[config.mk]
export PLATFORM = ihp-sg13g2
export DESIGN_NAME = demux_l1x4
export DESIGN_NICKNAME = d
export VERILOG_FILES = /design/src/rtl/phy_lane_pkg.sv /design/src/rtl/lane_slot_ctr.sv /design/src/rtl/demux_l1x4.sv
export SDC_FILE = /design/constraint.sdc
export NUM_CORES = 1
export LEC_CHECK = 0
export ABC_AREA = 1
export BUFFER_PORTS_ARGS = -buffer_cell sg13g2_buf_2
export CAP_MARGIN = 30
export CORE_ASPECT_RATIO = 1.1
export CORE_MARGIN = 24
export CORE_UTILIZATION = 60
export CTS_BUF_LIST = sg13g2_buf_16
export DETAILED_ROUTE_END_ITERATION = 8
export PLACE_DENSITY = 0.95
export SLEW_MARGIN = 20
export SYNTH_ARGS = -nofsm -noshare
export SYNTH_HDL_FRONTEND = slang
export SYNTH_SLANG_ARGS = --single-unit
[constraint.sdc]
create_clock -name clk_4f -period 2.2 [get_ports clk_4f]
set_input_delay 0.22 -clock clk_4f [delete_from_list [all_inputs] [get_ports clk_4f]]
set_output_delay 0.22 -clock clk_4f [all_outputs]
set_load 0.1 [all_outputs]
[src/rtl/phy_lane_pkg.sv]
// Shared lane-path definitions: slot encoding and lane ordering used by the TX mux
// tree and the RX de-interleaver.
package phy_lane_pkg;

    localparam int unsigned SLOT_W  = 2;
    localparam int unsigned N_LANES = 4;
    localparam int unsigned LANE_W  = 2;

    localparam logic [SLOT_W-1:0] SLOT_L0 = 2'd0;
    localparam logic [SLOT_W-1:0] SLOT_L2 = 2'd1;
    localparam logic [SLOT_W-1:0] SLOT_L1 = 2'd2;
    localparam logic [SLOT_W-1:0] SLOT_L3 = 2'd3;

    // Two-level interleave order: slots 1 and 2 carry lanes 2 and 1.
    function automatic logic [LANE_W-1:0] slot_to_lane(input logic [SLOT_W-1:0] slot);
        logic [LANE_W-1:0] lane;
        unique case (slot)
            SLOT_L0: lane = 2'd0;
            SLOT_L2: lane = 2'd2;
            SLOT_L1: lane = 2'd1;
            SLOT_L3: lane = 2'd3;
            default: lane = 2'd0;
        endcase
        return lane;
    endfunction

endpackage

[src/rtl/lane_slot_ctr.sv]
// Free-running 2-bit lane slot counter with realignment on sync and a last-slot decode.
module lane_slot_ctr
    import phy_lane_pkg::*;
(
    input  logic              clk_i,
    input  logic              reset_i,
    input  logic              sync_i,
    output logic [SLOT_W-1:0] slot_o,
    output logic              slot_last_o
);

    logic [SLOT_W-1:0] slot_q, slot_d;

    // A sync byte is slot 0 by definition, so the slot that follows it is always 1.
    always_comb begin
        slot_d = slot_q + SLOT_W'(1);
        if (sync_i) begin
            slot_d = SLOT_L0 + SLOT_W'(1);
        end
    end

    always_ff @(posedge clk_i) begin
        if (reset_i) begin
            slot_q <= SLOT_L0;
        end else begin
            slot_q <= slot_d;
        end
    end

    assign slot_o      = slot_q;
    assign slot_last_o = (slot_q == SLOT_L3) && !sync_i;

endmodule

[src/rtl/demux_l1x4.sv]
// RX lane de-interleaver: rebuilds four parallel lanes from the serialized slot stream
// and presents one complete frame every four cycles with a single-cycle strobe.
module demux_l1x4
    import phy_lane_pkg::*;
#(
    parameter int unsigned DATA_W = 8
) (
    input  logic              clk_4f,
    input  logic              reset,
    input  logic              sync,
    input  logic [DATA_W-1:0] data_in,
    input  logic              valid_in,
    output logic [DATA_W-1:0] data_0,
    output logic [DATA_W-1:0] data_1,
    output logic [DATA_W-1:0] data_2,
    output logic [DATA_W-1:0] data_3,
    output logic              valid_0,
    output logic              valid_1,
    output logic              valid_2,
    output logic              valid_3,
    output logic              frame_valid
);

    localparam int unsigned N_STG = N_LANES - 1;

    logic [SLOT_W-1:0] slot;
    logic              slot_last;
    logic [LANE_W-1:0] lane;
    logic [DATA_W-1:0] in_data;

    logic [DATA_W-1:0] stg_data_q [N_STG];
    logic [DATA_W-1:0] stg_data_d [N_STG];
    logic [N_STG-1:0]  stg_valid_q, stg_valid_d;

    logic [DATA_W-1:0]  out_data_q [N_LANES];
    logic [DATA_W-1:0]  out_data_d [N_LANES];
    logic [N_LANES-1:0] out_valid_q, out_valid_d;
    logic               frame_valid_q, frame_valid_d;

    lane_slot_ctr u_slot_ctr (
        .clk_i       (clk_4f),
        .reset_i     (reset),
        .sync_i      (sync),
        .slot_o      (slot),
        .slot_last_o (slot_last)
    );

    assign lane    = slot_to_lane(slot);
    assign in_data = valid_in ? data_in : '0;

    always_comb begin
        stg_data_d    = stg_data_q;
        stg_valid_d   = stg_valid_q;
        out_data_d    = out_data_q;
        out_valid_d   = out_valid_q;
        frame_valid_d = 1'b0;

        if (sync) begin
            // Realign: drop any partial frame so old and new alignment never mix.
            for (int i = 0; i < int'(N_STG); i++) begin
                stg_data_d[i] = '0;
            end
            stg_valid_d    = '0;
            stg_data_d[0]  = in_data;
            stg_valid_d[0] = valid_in;
        end else if (slot_last) begin
            for (int i = 0; i < int'(N_STG); i++) begin
                out_data_d[i]  = stg_data_q[i];
                out_valid_d[i] = stg_valid_q[i];
            end
            out_data_d[N_LANES-1]  = in_data;
            out_valid_d[N_LANES-1] = valid_in;
            frame_valid_d          = 1'b1;
        end else begin
            stg_data_d[lane]  = in_data;
            stg_valid_d[lane] = valid_in;
        end
    end

    always_ff @(posedge clk_4f) begin
        if (reset) begin
            for (int i = 0; i < int'(N_STG); i++) begin
                stg_data_q[i] <= '0;
            end
            for (int i = 0; i < int'(N_LANES); i++) begin
                out_data_q[i] <= '0;
            end
            stg_valid_q   <= '0;
            out_valid_q   <= '0;
            frame_valid_q <= 1'b0;
        end else begin
            stg_data_q    <= stg_data_d;
            stg_valid_q   <= stg_valid_d;
            out_data_q    <= out_data_d;
            out_valid_q   <= out_valid_d;
            frame_valid_q <= frame_valid_d;
        end
    end

    assign data_0      = out_data_q[0];
    assign data_1      = out_data_q[1];
    assign data_2      = out_data_q[2];
    assign data_3      = out_data_q[3];
    assign valid_0     = out_valid_q[0];
    assign valid_1     = out_valid_q[1];
    assign valid_2     = out_valid_q[2];
    assign valid_3     = out_valid_q[3];
    assign frame_valid = frame_valid_q;

endmodule

# After elaboration in Yosys (flattened, before gate mapping)
# Index checks and enable logic that the tools add are counted.
[word_totals] reg_bits=66 latch_bits=0 ramBits=0 rom_bits=0 wordCells=45 memories=0
[op_classes] add_sub_neg=1 mul=0 div_mod_pow=0 order_cmp=4 n_eq_ne=4 shift=0 muxes=14 bitwise=2 n_reduce_logical=7
[ops] op="24-bit two-way mux" n=2
[ops] op="24-bit bitwise mux" n=1
[ops] op="8-bit demux with 2-bit select" n=1
[ops] op="8-bit two-way mux" n=2
[ops] op="2-bit one-hot mux with 4 select lines" n=1
[ops] op="1-bit two-way mux" n=5
[ops] op="2-bit == test (second input constant)" n=2
[ops] op="3-bit bitwise mux" n=1
[ops] op="3-bit greater-or-equal comparator (second input constant)" n=1
[ops] op="1-bit logical AND" n=3
[ops] op="2-bit by 3-bit less-than comparator with 1-bit output (second input constant)" n=1
[ops] op="3-bit by 1-bit less-than comparator with 1-bit output (second input constant)" n=1
[ops] op="2-bit inverter with 3-bit output" n=1
[ops] op="2-bit by 1-bit adder with 2-bit output (second input constant)" n=1
[ops] op="1-bit demux with 2-bit select" n=1
[ops] op="2-bit by 1-bit == test with 1-bit output (second input constant)" n=1
[ops] op="2-bit by 1-bit greater-or-equal comparator with 1-bit output (second input constant)" n=1
[ops] op="2-bit logical NOT" n=1
[ops] op="2-bit != test (second input constant)" n=1
[ops] op="2-bit AND reduction" n=1
[ops] op="2-bit OR reduction" n=1
[ops] op="1-bit logical NOT" n=1
[ops] op="1-bit inverter" n=1

# Longest topological paths before layout
# Gate-level depths: netlist of run 1.
[logic_depth] word_depth=10 ltp_mapped=7 mapped_depth_nobuf=6

# Modules after synthesis
# Synthesis of run 1 repeated with hierarchy kept, for this count alone.
[hier_totals] cells_unflattened=323 hier_area_um2=5296.2
[modules_own_cells] mod="demux_l1x4" instances=1 cells_each=310 area_each_um2=5107.5
[modules_own_cells] mod="lane_slot_ctr" instances=1 cells_each=13 area_each_um2=188.7

# Worst setup path after synthesis of run 1
# OpenSTA, ideal clock, no wires.
[synth_path] path_kind="in2reg" start="in reset" end="reg stg_data_q[5] (netlist bit)" setup_ns=0.129 arrival_time_ns=0.726 slack_ns=1.345 stages=5 path_cell_list="buf_2 -> nor2_1 -> inv_1 -> buf_2 -> nor3_1"
[synth_via] elab_chain_len=1
[synth_lines] element="from (decl)" line="demux_l1x4.sv:9" source="input logic reset,"
[synth_lines] element="2-bit OR reduction (no line)"
[synth_lines] element="to (signal assigned)" line="demux_l1x4.sv:92" source="stg_data_q <= stg_data_d;"
[synth_lines] element="to (decl)" line="demux_l1x4.sv:31" source="logic [DATA_W-1:0] stg_data_q [N_STG];"
# No other way between the ends.
# A chain may end at the register's enable or synchronous reset.

# Worst setup path after layout of run 1
[layout_path] start="reg u_slot_ctr.slot_q[0] (netlist: u_slot_ctr.slot_o[0])" end="reg out_data_q (netlist bit data_3[1])"
[layout_via] elab_chain_len=3
[layout_lines] element="from (decl)" line="lane_slot_ctr.sv:12" source="logic [SLOT_W-1:0] slot_q, slot_d;"
[layout_lines] element="from (signal assigned)" line="lane_slot_ctr.sv:26" source="slot_q <= slot_d;"
[layout_lines] element="2-bit == test" line="lane_slot_ctr.sv:31" source="assign slot_last_o = (slot_q == SLOT_L3) && !sync_i;"
[layout_lines] element="1-bit logical AND" line="lane_slot_ctr.sv:31"
[layout_lines] element="2-bit AND reduction (no line)"
[layout_lines] element="to (signal assigned)" line="demux_l1x4.sv:94" source="out_data_q <= out_data_d;"
[layout_lines] element="to (decl)" line="demux_l1x4.sv:35" source="logic [DATA_W-1:0] out_data_q [N_LANES];"
# No other way between the ends.

==> out/results.txt, run 1 <==
Worst-Margin Slew -> 0.225 ns
sum of buffers and inverters on the critical path -> 4
power per standard cell area -> 474 nW/um^2
reg2reg setup slack -> 0.74 ns
Inst Count DP -> 461
vias in the first global route -> 2749
routed wl Metal4 -> 1.04 mm
Seq/Total Area, Yosys -> 60.4%
worst setup path end -> data_3[1]
terminus of the critical flop-to-flop path -> data_3[1]
Rows -> 25
First DRT Iteration DRCs -> 294
TAP cells -> 0
clk buf depth -> 2
max-fanout violation count -> 1
clock share of power -> 46.6%
area occupied by multi-input gates -> 1790 sq um
die height -> 147 um
TNS Setup -> 0 ns
Critical Path Max Stage Delay -> 0.21 ns
critical-path cell list -> inv_1 > nor2_2 > nand2_2 > buf_1 > buf_1 > buf_1 > nand2_1 > nand2_1 > nor2_1
Metal3 wire length -> 4.70 mm
Die Wd -> 138 um
CTS HTree Levels -> 4
vias -> 2847
Die ar. -> 20300 sq um
Routed WL -> 12.5 mm
crit-path max FO -> 8
synth top area cells -> dfrbpq_1, nand2_1, nor2_1
synth warn -> 1
Setup Buffers After CTS -> 0
Vias/cell -> 5.79
most numerous cell in the Yosys netlist -> nand2_1
setup violators final -> 0
r2r worst-path depth -> 9
Initial Utilization -> 63.1%
Final GP Congestion -> 0.508
Req. time, crit path -> 2.28 ns
Final Critical Period -> 1.46 ns
biggest area consumer among synthesized cells -> dfrbpq_1
DRC -> 0
DRT Metal2 WL -> 6.72 mm
Wirelength per Cell -> 25.4 um
clock-pin slew on the worst setup and hold paths -> 0.02 ns
Crit path depth -> 9
RSZ-0062 raised after global routing -> false
reg2reg start -> u_slot_ctr.slot_o[0]
power share of the sequential group -> 49.3%
TritonCTS clock tree -> done
gr usage total -> 8.84%
Crit. Startpoint -> u_slot_ctr.slot_o[0]
library cells used by synthesis -> 14
Detail Route Antenna Nets -> 0
status -> finished, violations left
I/O Pins -> 49
top post-synthesis cells by count -> nand2_1, dfrbpq_1, nor2_1
maxcap violations -> 0
antenna violations before repair -> 0
Post-Layout Cell Count -> 492
family with the most delay on the worst path -> buffers and inverters
cell repeated most along the worst path -> buf_1
clock buffer count from CTS -> 17
share of post-route cells with drive strength above 1 -> 13.6%
Max VDD drop -> 0.0122 V
Post-synth top flop -> dfrbpq_1
1st-pass router iterations -> 5
Leakage -> 143 nW
Antenna diodes -> 0
hold_buf cts -> 0
hold crit path type -> primary input to register
root buffer cell -> buf_16
sw frac -> 16.6%
kind of end point of the critical path -> register
largest net degree at the start of global routing -> 17
sw power -> 0.000561 W
Yosys top cell area share -> 60.4%
Cell Area, Synth -> 5350 sq um
Slew Viols, Final -> 0
final cycle utilization of the critical path -> 66.2%
FF+latch area -> 3230 sq um
PortBufs -> 48
Max Clock Skew -> 0.00303 ns
post-CTS sizing -> 0
Cells after Synth -> 341
Skew-Pair Late Insertion Delay -> 0.21 ns
total clock sinks -> 66
synthesized area per cell -> 15.7 sq um
Final Hold Vio Count -> 0
total gr overflow -> 0
fill count -> 270
WP data arrival -> 1.54 ns
internal power -> 0.00283 W
combinational share of power -> 4.1%
first-pass GRT wire length -> 19.7 mm
Area growth syn-to-layout -> 33.6%
nets@finish -> 492
Yosys reg bits -> 66
Crit Path Category -> register to register
Max Clk Rate -> 0.686 GHz
crit start category -> register
Critical Path Slowest Stage Cell -> dfrbpq_1
Worst slew margin -> 91.0%
failing checks -> max-fanout violations
HPWL Detailed -> 8.10 mm
Core Footprint -> 8480 sq um
==> state kept, by name (all words and copies together), names as in the netlist <==
signal and cells:
data_0 8, data_3 8, frame_valid 1, out_valid_q 4, u_slot_ctr.slot_o 2, data_1 8, stg_valid_q 3, data_2 8
stg_data_q 24
==> cell families after synthesis <==
family | synth area share, %
other | 0.136
flip-flops | 60.4
AND/OR/NAND/NOR | 27.6
AO/OA/AOI/OAI | 5.93
buffers and inverters | 5.90
==> worst min-delay path by stage <==
stage                      to           start  cells past startpoint  slack, ns
2_1_floorplan  stg_data_q[19]  stg_data_q[19]                      2       0.29
3_3_place_gp        data_3[2]       data_3[2]                      2       0.28
3_5_place_dp        data_3[2]       data_3[2]                      2       0.29
4_1_cts             data_1[7]           reset                      2       0.18
5_1_grt             data_1[7]           reset                      2       0.18
6_report            data_1[7]           reset                      2       0.20
==> cells in the final DEF, fill, tap and decap left out <==
cell type   n
nand3_1    32
buf_16     17
dfrbpq_1   66
buf_1      28
nand2_2     1
nor3_1     16
nor2_2      1
buf_2      48
a21oi_1    32
inv_1      43
nand2_1    75
tiehi      66
nor2_1     58
o21ai_1     3
nor2b_1     6
==> per-stage QoR <==
step / cell area [sq um] / setup WS [ns] / power (W) / hold slack, ns / util (%)
CTS: 7150 / 0.751 / 0.00339 / 0.176 / 84.3
global route: 7150 / 0.645 / 0.00346 / 0.178 / 84.3
floorplan: 5820 / 1.35 / 0.00177 / 0.286 / -
global placement: 6300 / 0.968 / 0.00180 / 0.282 / 74.3
finish: 7150 / 0.743 / 0.00339 / 0.200 / 84.3
detailed placement: 6300 / 0.860 / 0.00181 / 0.286 / 74.3
==> final cells by class <==
type	instances	area share (%)
Multi-Input combinational cell	224	25.1
Clock buffer	17	10.8
Inverter	29	2.21
Clock inverter	14	1.07
Timing Repair Buffer	76	8.93
Tie cell	66	6.70
Sequential cell	66	45.2
==> power groups by stage <==
stage	Clock, W	Sequential [W]	Combinational (W)
final	0.00158	0.00167	0.000139
after global routing	0.00163	0.00167	0.000153
after CTS	0.00159	0.00167	0.000133
after detailed placement	0	0.00168	0.000126
after global placement	0	0.00168	0.000121
after floorplan	0	0.00169	0.0000782
==> metal layers <==
| layer | GRT usage (%) | share of wire [%] | vias up |
|---|---|---|---|
| Metal1 | - | - | 1356 |
| Metal2 | 24.9 | 54 | 1294 |
| Metal3 | 11.6 | 38 | 193 |
| Metal4 | 0.683 | 8.4 | 4 |
| Metal5 | 0 | 0.14 | - |
Note: power is estimated with default switching activity, not from simulation.
==> run 2, diff against run 1 <==
--- a/config.mk
+++ b/config.mk
@@ -10,10 +10,10 @@
 export CAP_MARGIN = 30
 export CORE_ASPECT_RATIO = 1.1
 export CORE_MARGIN = 24
-export CORE_UTILIZATION = 60
+export CORE_UTILIZATION = 50
 export CTS_BUF_LIST = sg13g2_buf_16
 export DETAILED_ROUTE_END_ITERATION = 8
-export PLACE_DENSITY = 0.95
+export PLACE_DENSITY = 0.87
 export SLEW_MARGIN = 20
 export SYNTH_ARGS = -nofsm -noshare
 export SYNTH_HDL_FRONTEND = slang
==> constraint.sdc (replaced) <==
create_clock -name clk_4f -period 1.3 [get_ports clk_4f]
set_input_delay 0.13 -clock clk_4f [delete_from_list [all_inputs] [get_ports clk_4f]]
set_output_delay 0.13 -clock clk_4f [all_outputs]
set_load 0.1 [all_outputs]
==> run 2 against run 1 <==
The flow still finishes with violations (max-fanout violations). Clock power up 68%. Sequential power up 69%. Via count down 11%. Highest routed layer is now Metal4.
==> out/results.txt, run 2 (synthesized netlist as in run 1, its figures left out) <==
status -> finished, violations left
failing checks -> max-fanout violations
Max Clock Skew -> 0.00952 ns
Core Footprint -> 10400 sq um
total clock sinks -> 66
Die Wd -> 147 um
kind of end point of the critical path -> register
Antenna diodes -> 0
gr usage total -> 6.61%
final cycle utilization of the critical path -> 82.9%
RSZ-0062 raised after global routing -> false
max-fanout violation count -> 1
first-pass GRT wire length -> 16.5 mm
Wirelength per Cell -> 20.8 um
most common cell after layout, fill and taps aside -> nand2_1
Initial Utilization -> 51.4%
Routed WL -> 10.3 mm
WP data arrival -> 1.15 ns
Worst-Margin Slew -> 0.261 ns
vias -> 2530
Max VDD drop -> 0.00752 V
DRC -> 0
vias in the first global route -> 2558
root buffer cell -> buf_16
Vias/cell -> 5.11
PortBufs -> 48
setup violators final -> 0
Setup Buffers After CTS -> 0
Rows -> 28
power per standard cell area -> 793 nW/um^2
Detail Route Antenna Nets -> 0
First DRT Iteration DRCs -> 156
die height -> 156 um
Final GP Congestion -> 0.503
Leakage -> 250 nW
clock-pin slew on the worst setup and hold paths -> 0.02 ns
HPWL Detailed -> 8.03 mm
Metal3 wire length -> 4.06 mm
antenna violations before repair -> 0
hold_ws -> 0.107 ns
TNS Setup -> 0 ns
commonest cells after routing, fill and taps aside -> nand2_1, dfrbpq_1, tiehi, nor2_1, buf_2
Max Clk Rate -> 0.927 GHz
TAP cells -> 0
crit start category -> register
DRT Metal2 WL -> 5.78 mm
clock buffer count from CTS -> 17
Req. time, crit path -> 1.38 ns
Crit Path Category -> register to register
TritonCTS clock tree -> done
max FFs per register -> 24
Slew Viols, Final -> 0
Worst slew margin -> 89.6%
maxcap violations -> 0
Area growth syn-to-layout -> 34.2%
hold crit path type -> primary input to register
total gr overflow -> 0
share of post-route cells with drive strength above 1 -> 13.7%
Final Hold Vio Count -> 0
largest net degree at the start of global routing -> 17
nets@finish -> 495
hold_buf cts -> 0
I/O Pins -> 49
post-CTS sizing -> 0
Skew-Pair Late Insertion Delay -> 0.21 ns
Final Critical Period -> 1.08 ns
clk buf depth -> 2
routed wl Metal4 -> 483 um
crit-path max FO -> 8
1st-pass router iterations -> 4
Die ar. -> 22900 sq um
CTS HTree Levels -> 4
Biggest register -> stg_data_q
run 2: cell count changes in the layout (fill, tap and decap cells not counted):
| cell | previous run | this run |
|---|---|---|
| buf_1 | 28 | 30 |
| buf_4 | 0 | 1 |
run 2: through the flow:
| step | std cells | cell area, sq um | power, W | util, % | setup slack (ns) |
|---|---|---|---|---|---|
| floorplan | 406 | 5820 | 0.00300 | - | 0.493 |
| global placement | 464 | 6330 | 0.00305 | 60.8 | 0.279 |
| detailed placement | 464 | 6330 | 0.00306 | 60.8 | 0.233 |
| CTS | 495 | 7180 | 0.00572 | 68.9 | 0.230 |
| global route | 495 | 7180 | 0.00585 | 68.9 | 0.102 |
| finish | 495 | 7180 | 0.00569 | 68.9 | 0.222 |
run 2: final timing paths:
path,slack [ns],cells past startpoint,startpoint,endpoint
worst min register to register,0.30,2,data_1[4],data_1[4]
worst max-delay path,0.22,6,u_slot_ctr.slot_o[0],data_1[6]
worst max register to register,0.22,6,u_slot_ctr.slot_o[0],data_1[6]
worst min-delay path,0.11,2,reset,data_2[0]
run 2: metal layers:
metal | part of all wire, % | GRT usage, %
Metal2 | 56 | 18.1
Metal3 | 39 | 9.29
Metal5 | 0 | 0
Metal4 | 4.7 | 0.224
run 2: area by class of cell:
| class | count | area (sq um) |
|---|---|---|
| clock inverters | 14 | 76.2 |
| flip-flops and latches | 66 | 3230 |
| multi-input cells | 224 | 1790 |
| clock buffers | 17 | 771 |
| repair buffers | 79 | 668 |
| fillers | 485 | 3240 |
| inverters | 29 | 158 |
| tie cells | 66 | 479 |
run 2: critical path, stage by stage (launching register included):
cell	delay (ns)
dfrbpq_1	0.20
inv_1	0.06
nor2_2	0.10
buf_1	0.19
buf_1	0.19
nand3_1	0.10
a21oi_1	0.10
run 2: power by group:
group	switching [W]	internal (W)
Combinational	0.000160	0.0000603
Sequential	0.0000159	0.00281
Clock	0.000732	0.00191
Total	0.000908	0.00478
==> run 3, diff against run 2 <==
--- a/config.mk
+++ b/config.mk
@@ -5,15 +5,15 @@
 export SDC_FILE = /design/constraint.sdc
 export NUM_CORES = 1
 export LEC_CHECK = 0
-export ABC_AREA = 1
+export ABC_AREA = 0
 export BUFFER_PORTS_ARGS = -buffer_cell sg13g2_buf_2
 export CAP_MARGIN = 30
 export CORE_ASPECT_RATIO = 1.1
 export CORE_MARGIN = 24
-export CORE_UTILIZATION = 50
+export CORE_UTILIZATION = 56
 export CTS_BUF_LIST = sg13g2_buf_16
 export DETAILED_ROUTE_END_ITERATION = 8
-export PLACE_DENSITY = 0.87
+export PLACE_DENSITY = 0.91
 export SLEW_MARGIN = 20
 export SYNTH_ARGS = -nofsm -noshare
 export SYNTH_HDL_FRONTEND = slang
==> constraint.sdc (replaced) <==
create_clock -name clk_4f -period 1 [get_ports clk_4f]
set_input_delay 0.1 -clock clk_4f [delete_from_list [all_inputs] [get_ports clk_4f]]
set_output_delay 0.1 -clock clk_4f [all_outputs]
set_load 0.1 [all_outputs]
==> run 3 against run 2 <==
The run still ends with max-fanout violations unresolved. Power up 28%. First-iteration DRC count shrank 9.0%. Via count shrank 15%. Global-route usage rose by 0.19 points. Clock skew fell by 0.0026 ns. Critical path type unchanged. Critical endpoint is now data_0[5].
==> out/results.txt, run 3 <==
status -> finished, violations left
failing checks -> max-fanout violations
Wirelength per Cell -> 23.3 um
Detail Route Antenna Nets -> 0
Compound-Gate Fraction of Synth Area -> 4.73%
Max VDD drop -> 0.00885 V
Rows -> 26
reg2reg start -> u_slot_ctr.slot_o[1]
vias in the first global route -> 2277
power per standard cell area -> 1010 nW/um^2
crit-path max FO -> 7
clock-pin slew on the worst setup and hold paths -> 0.02 ns
setup violators final -> 0
Worst slew margin -> 87.1%
Min-Delay Startpoint -> reset
Final Hold Vio Count -> 0
synth warn -> 1
gr usage total -> 6.80%
Die Wd -> 141 um
nets@finish -> 425
root buffer cell -> buf_16
simple-gate share of the synthesized area -> 17.9%
final worst slack -> 0.0432 ns
post-synthesis mux area share -> 12.5%
hold_ws -> 0.0909 ns
die height -> 151 um
DRT Metal2 WL -> 5.63 mm
WP data arrival -> 1.05 ns
1st-pass router iterations -> 4
XOR/XNOR share of the synthesized area -> 0%
Antenna diodes -> 0
Req. time, crit path -> 1.09 ns
DRC -> 0
total clock sinks -> 66
share of post-route cells with drive strength above 1 -> 18.8%
max-fanout violation count -> 1
Slew Viols, Final -> 0
CTS HTree Levels -> 4
Worst-Margin Slew -> 0.324 ns
biggest area consumer among synthesized cells -> dfrbpq_1
TNS Setup -> 0 ns
top routing layer in use -> Metal4
hold crit path type -> primary input to register
vias -> 2140
clk buf depth -> 2
First DRT Iteration DRCs -> 142
first-pass GRT wire length -> 15.3 mm
Skew-Pair Late Insertion Delay -> 0.21 ns
Area after DPL -> 6330 sq um
Cells after Synth -> 265
Die ar. -> 21300 sq um
I/O Pins -> 49
maxcap violations -> 0
most common cell after layout, fill and taps aside -> tiehi
Routed WL -> 9.88 mm
HPWL Detailed -> 7.13 mm
Crit Path Category -> register to register
Post-synth top flop -> dfrbpq_1
TritonCTS clock tree -> done
Max Clock Skew -> 0.00688 ns
Post-Place Worst Slack -> 0.0371 ns
Cell Area, Synth -> 5370 sq um
clock buffer count from CTS -> 17
Final Critical Period -> 0.957 ns
Final GP Congestion -> 0.514
PortBufs -> 48
TAP cells -> 0
combinational family with the most area after synthesis -> simple AND/OR/NAND/NOR gates
crit start category -> register
Metal3 wire length -> 3.81 mm
total gr overflow -> 0
Initial Utilization -> 58.7%
post-route cell area -> 7230 sq um
kind of end point of the critical path -> register
routed wl Metal4 -> 441 um
synthesized area per cell -> 20.3 sq um
final cycle utilization of the critical path -> 95.7%
Biggest register -> stg_data_q
Leakage -> 179 nW
top post-synthesis cells by count -> dfrbpq_1, nor2b_1, mux2_1
Crit. Startpoint -> u_slot_ctr.slot_o[1]
Yosys top cell area share -> 60.2%
Max Clk Rate -> 1.05 GHz
Final Core Density -> 79.0%
antenna violations before repair -> 0
max FFs per register -> 24
most numerous cell in the Yosys netlist -> dfrbpq_1
library cells used by synthesis -> 16
largest net degree at the start of global routing -> 17
commonest cells after routing, fill and taps aside -> tiehi, dfrbpq_1, buf_2, nor2b_1, mux2_1
Vias/cell -> 5.04
Seq/Total Area, Yosys -> 60.2%
Core Footprint -> 9150 sq um
Area growth syn-to-layout -> 34.6%
synth top area cells -> dfrbpq_1, mux2_1, nor2b_1
Yosys reg bits -> 66
-- run 3: changes by cell type after synthesis, moves of 3 or more --
| cell | delta |
|---|---|
| nand2b_1 | +16 |
| buf_1 | -10 |
| nor2_1 | -47 |
| inv_1 | -28 |
| nand2_1 | -39 |
| or2_1 | +11 |
| nor2b_1 | +34 |
| nor3_1 | -16 |
| a21oi_1 | -4 |
| o21ai_1 | -3 |
| mux2_1 | +37 |
| nand3_1 | -32 |
-- run 3: final timing paths --
path                                             end  slack (ns)  cells past startpoint
worst max-delay path                       data_0[5]        0.04                      5
worst min-delay path            u_slot_ctr.slot_o[0]        0.09                      2
worst max register to register             data_0[5]        0.04                      5
worst min register to register  u_slot_ctr.slot_o[0]        0.30                      1
-- run 3: per-layer routing --
metal,GRT usage (%),up-vias
Metal5,0,-
Metal4,0.824,0
Metal3,9.48,53
Metal2,18.1,924
Metal1,-,1163
-- run 3: kinds of logic after synthesis --
kind of cell / Yosys count
AO/OA/AOI/OAI: 28
AND/OR/NAND/NOR: 115
other: 1
flip-flops: 66
buffers and inverters: 18
multiplexers: 37
-- run 3: cell type report --
| type | count | area [sq um] |
|---|---|---|
| clock buffers | 17 | 771 |
| clock inverters | 14 | 76.2 |
| fillers | 344 | 1930 |
| inverters | 1 | 5.44 |
| multi-input cells | 180 | 1900 |
| flip-flops and latches | 66 | 3240 |
| tie cells | 66 | 479 |
| repair buffers | 81 | 762 |
-- run 3: report_power, final --
group | switching (W) | internal [W]
clock | 0.000948 | 0.00249
combinational | 0.000149 | 0.0000922
sequential | 0.0000100 | 0.00362
-- run 3: worst max-delay path, cell delays in order (launching register included) --
cell      delay (ns)
dfrbpq_2        0.22
nand3b_1        0.16
buf_4           0.14
buf_4           0.10
buf_4           0.09
mux2_1          0.13
-- run 3: timing repair --
action | in CTS | in global routing
gates resized for setup | 0 | 7
hold buffers | 0 | 0
setup buffers | 0 | 2
endpoints found under the setup margin | 0 | 13
-- run 3: through the flow --
| step | instances | power (W) |
|---|---|---|
| finish | 425 | 0.00731 |
| global route | 425 | 0.00748 |
| CTS | 423 | 0.00733 |
| detailed placement | 392 | 0.00388 |
| global placement | 392 | 0.00388 |
| floorplan | 330 | 0.00382 |
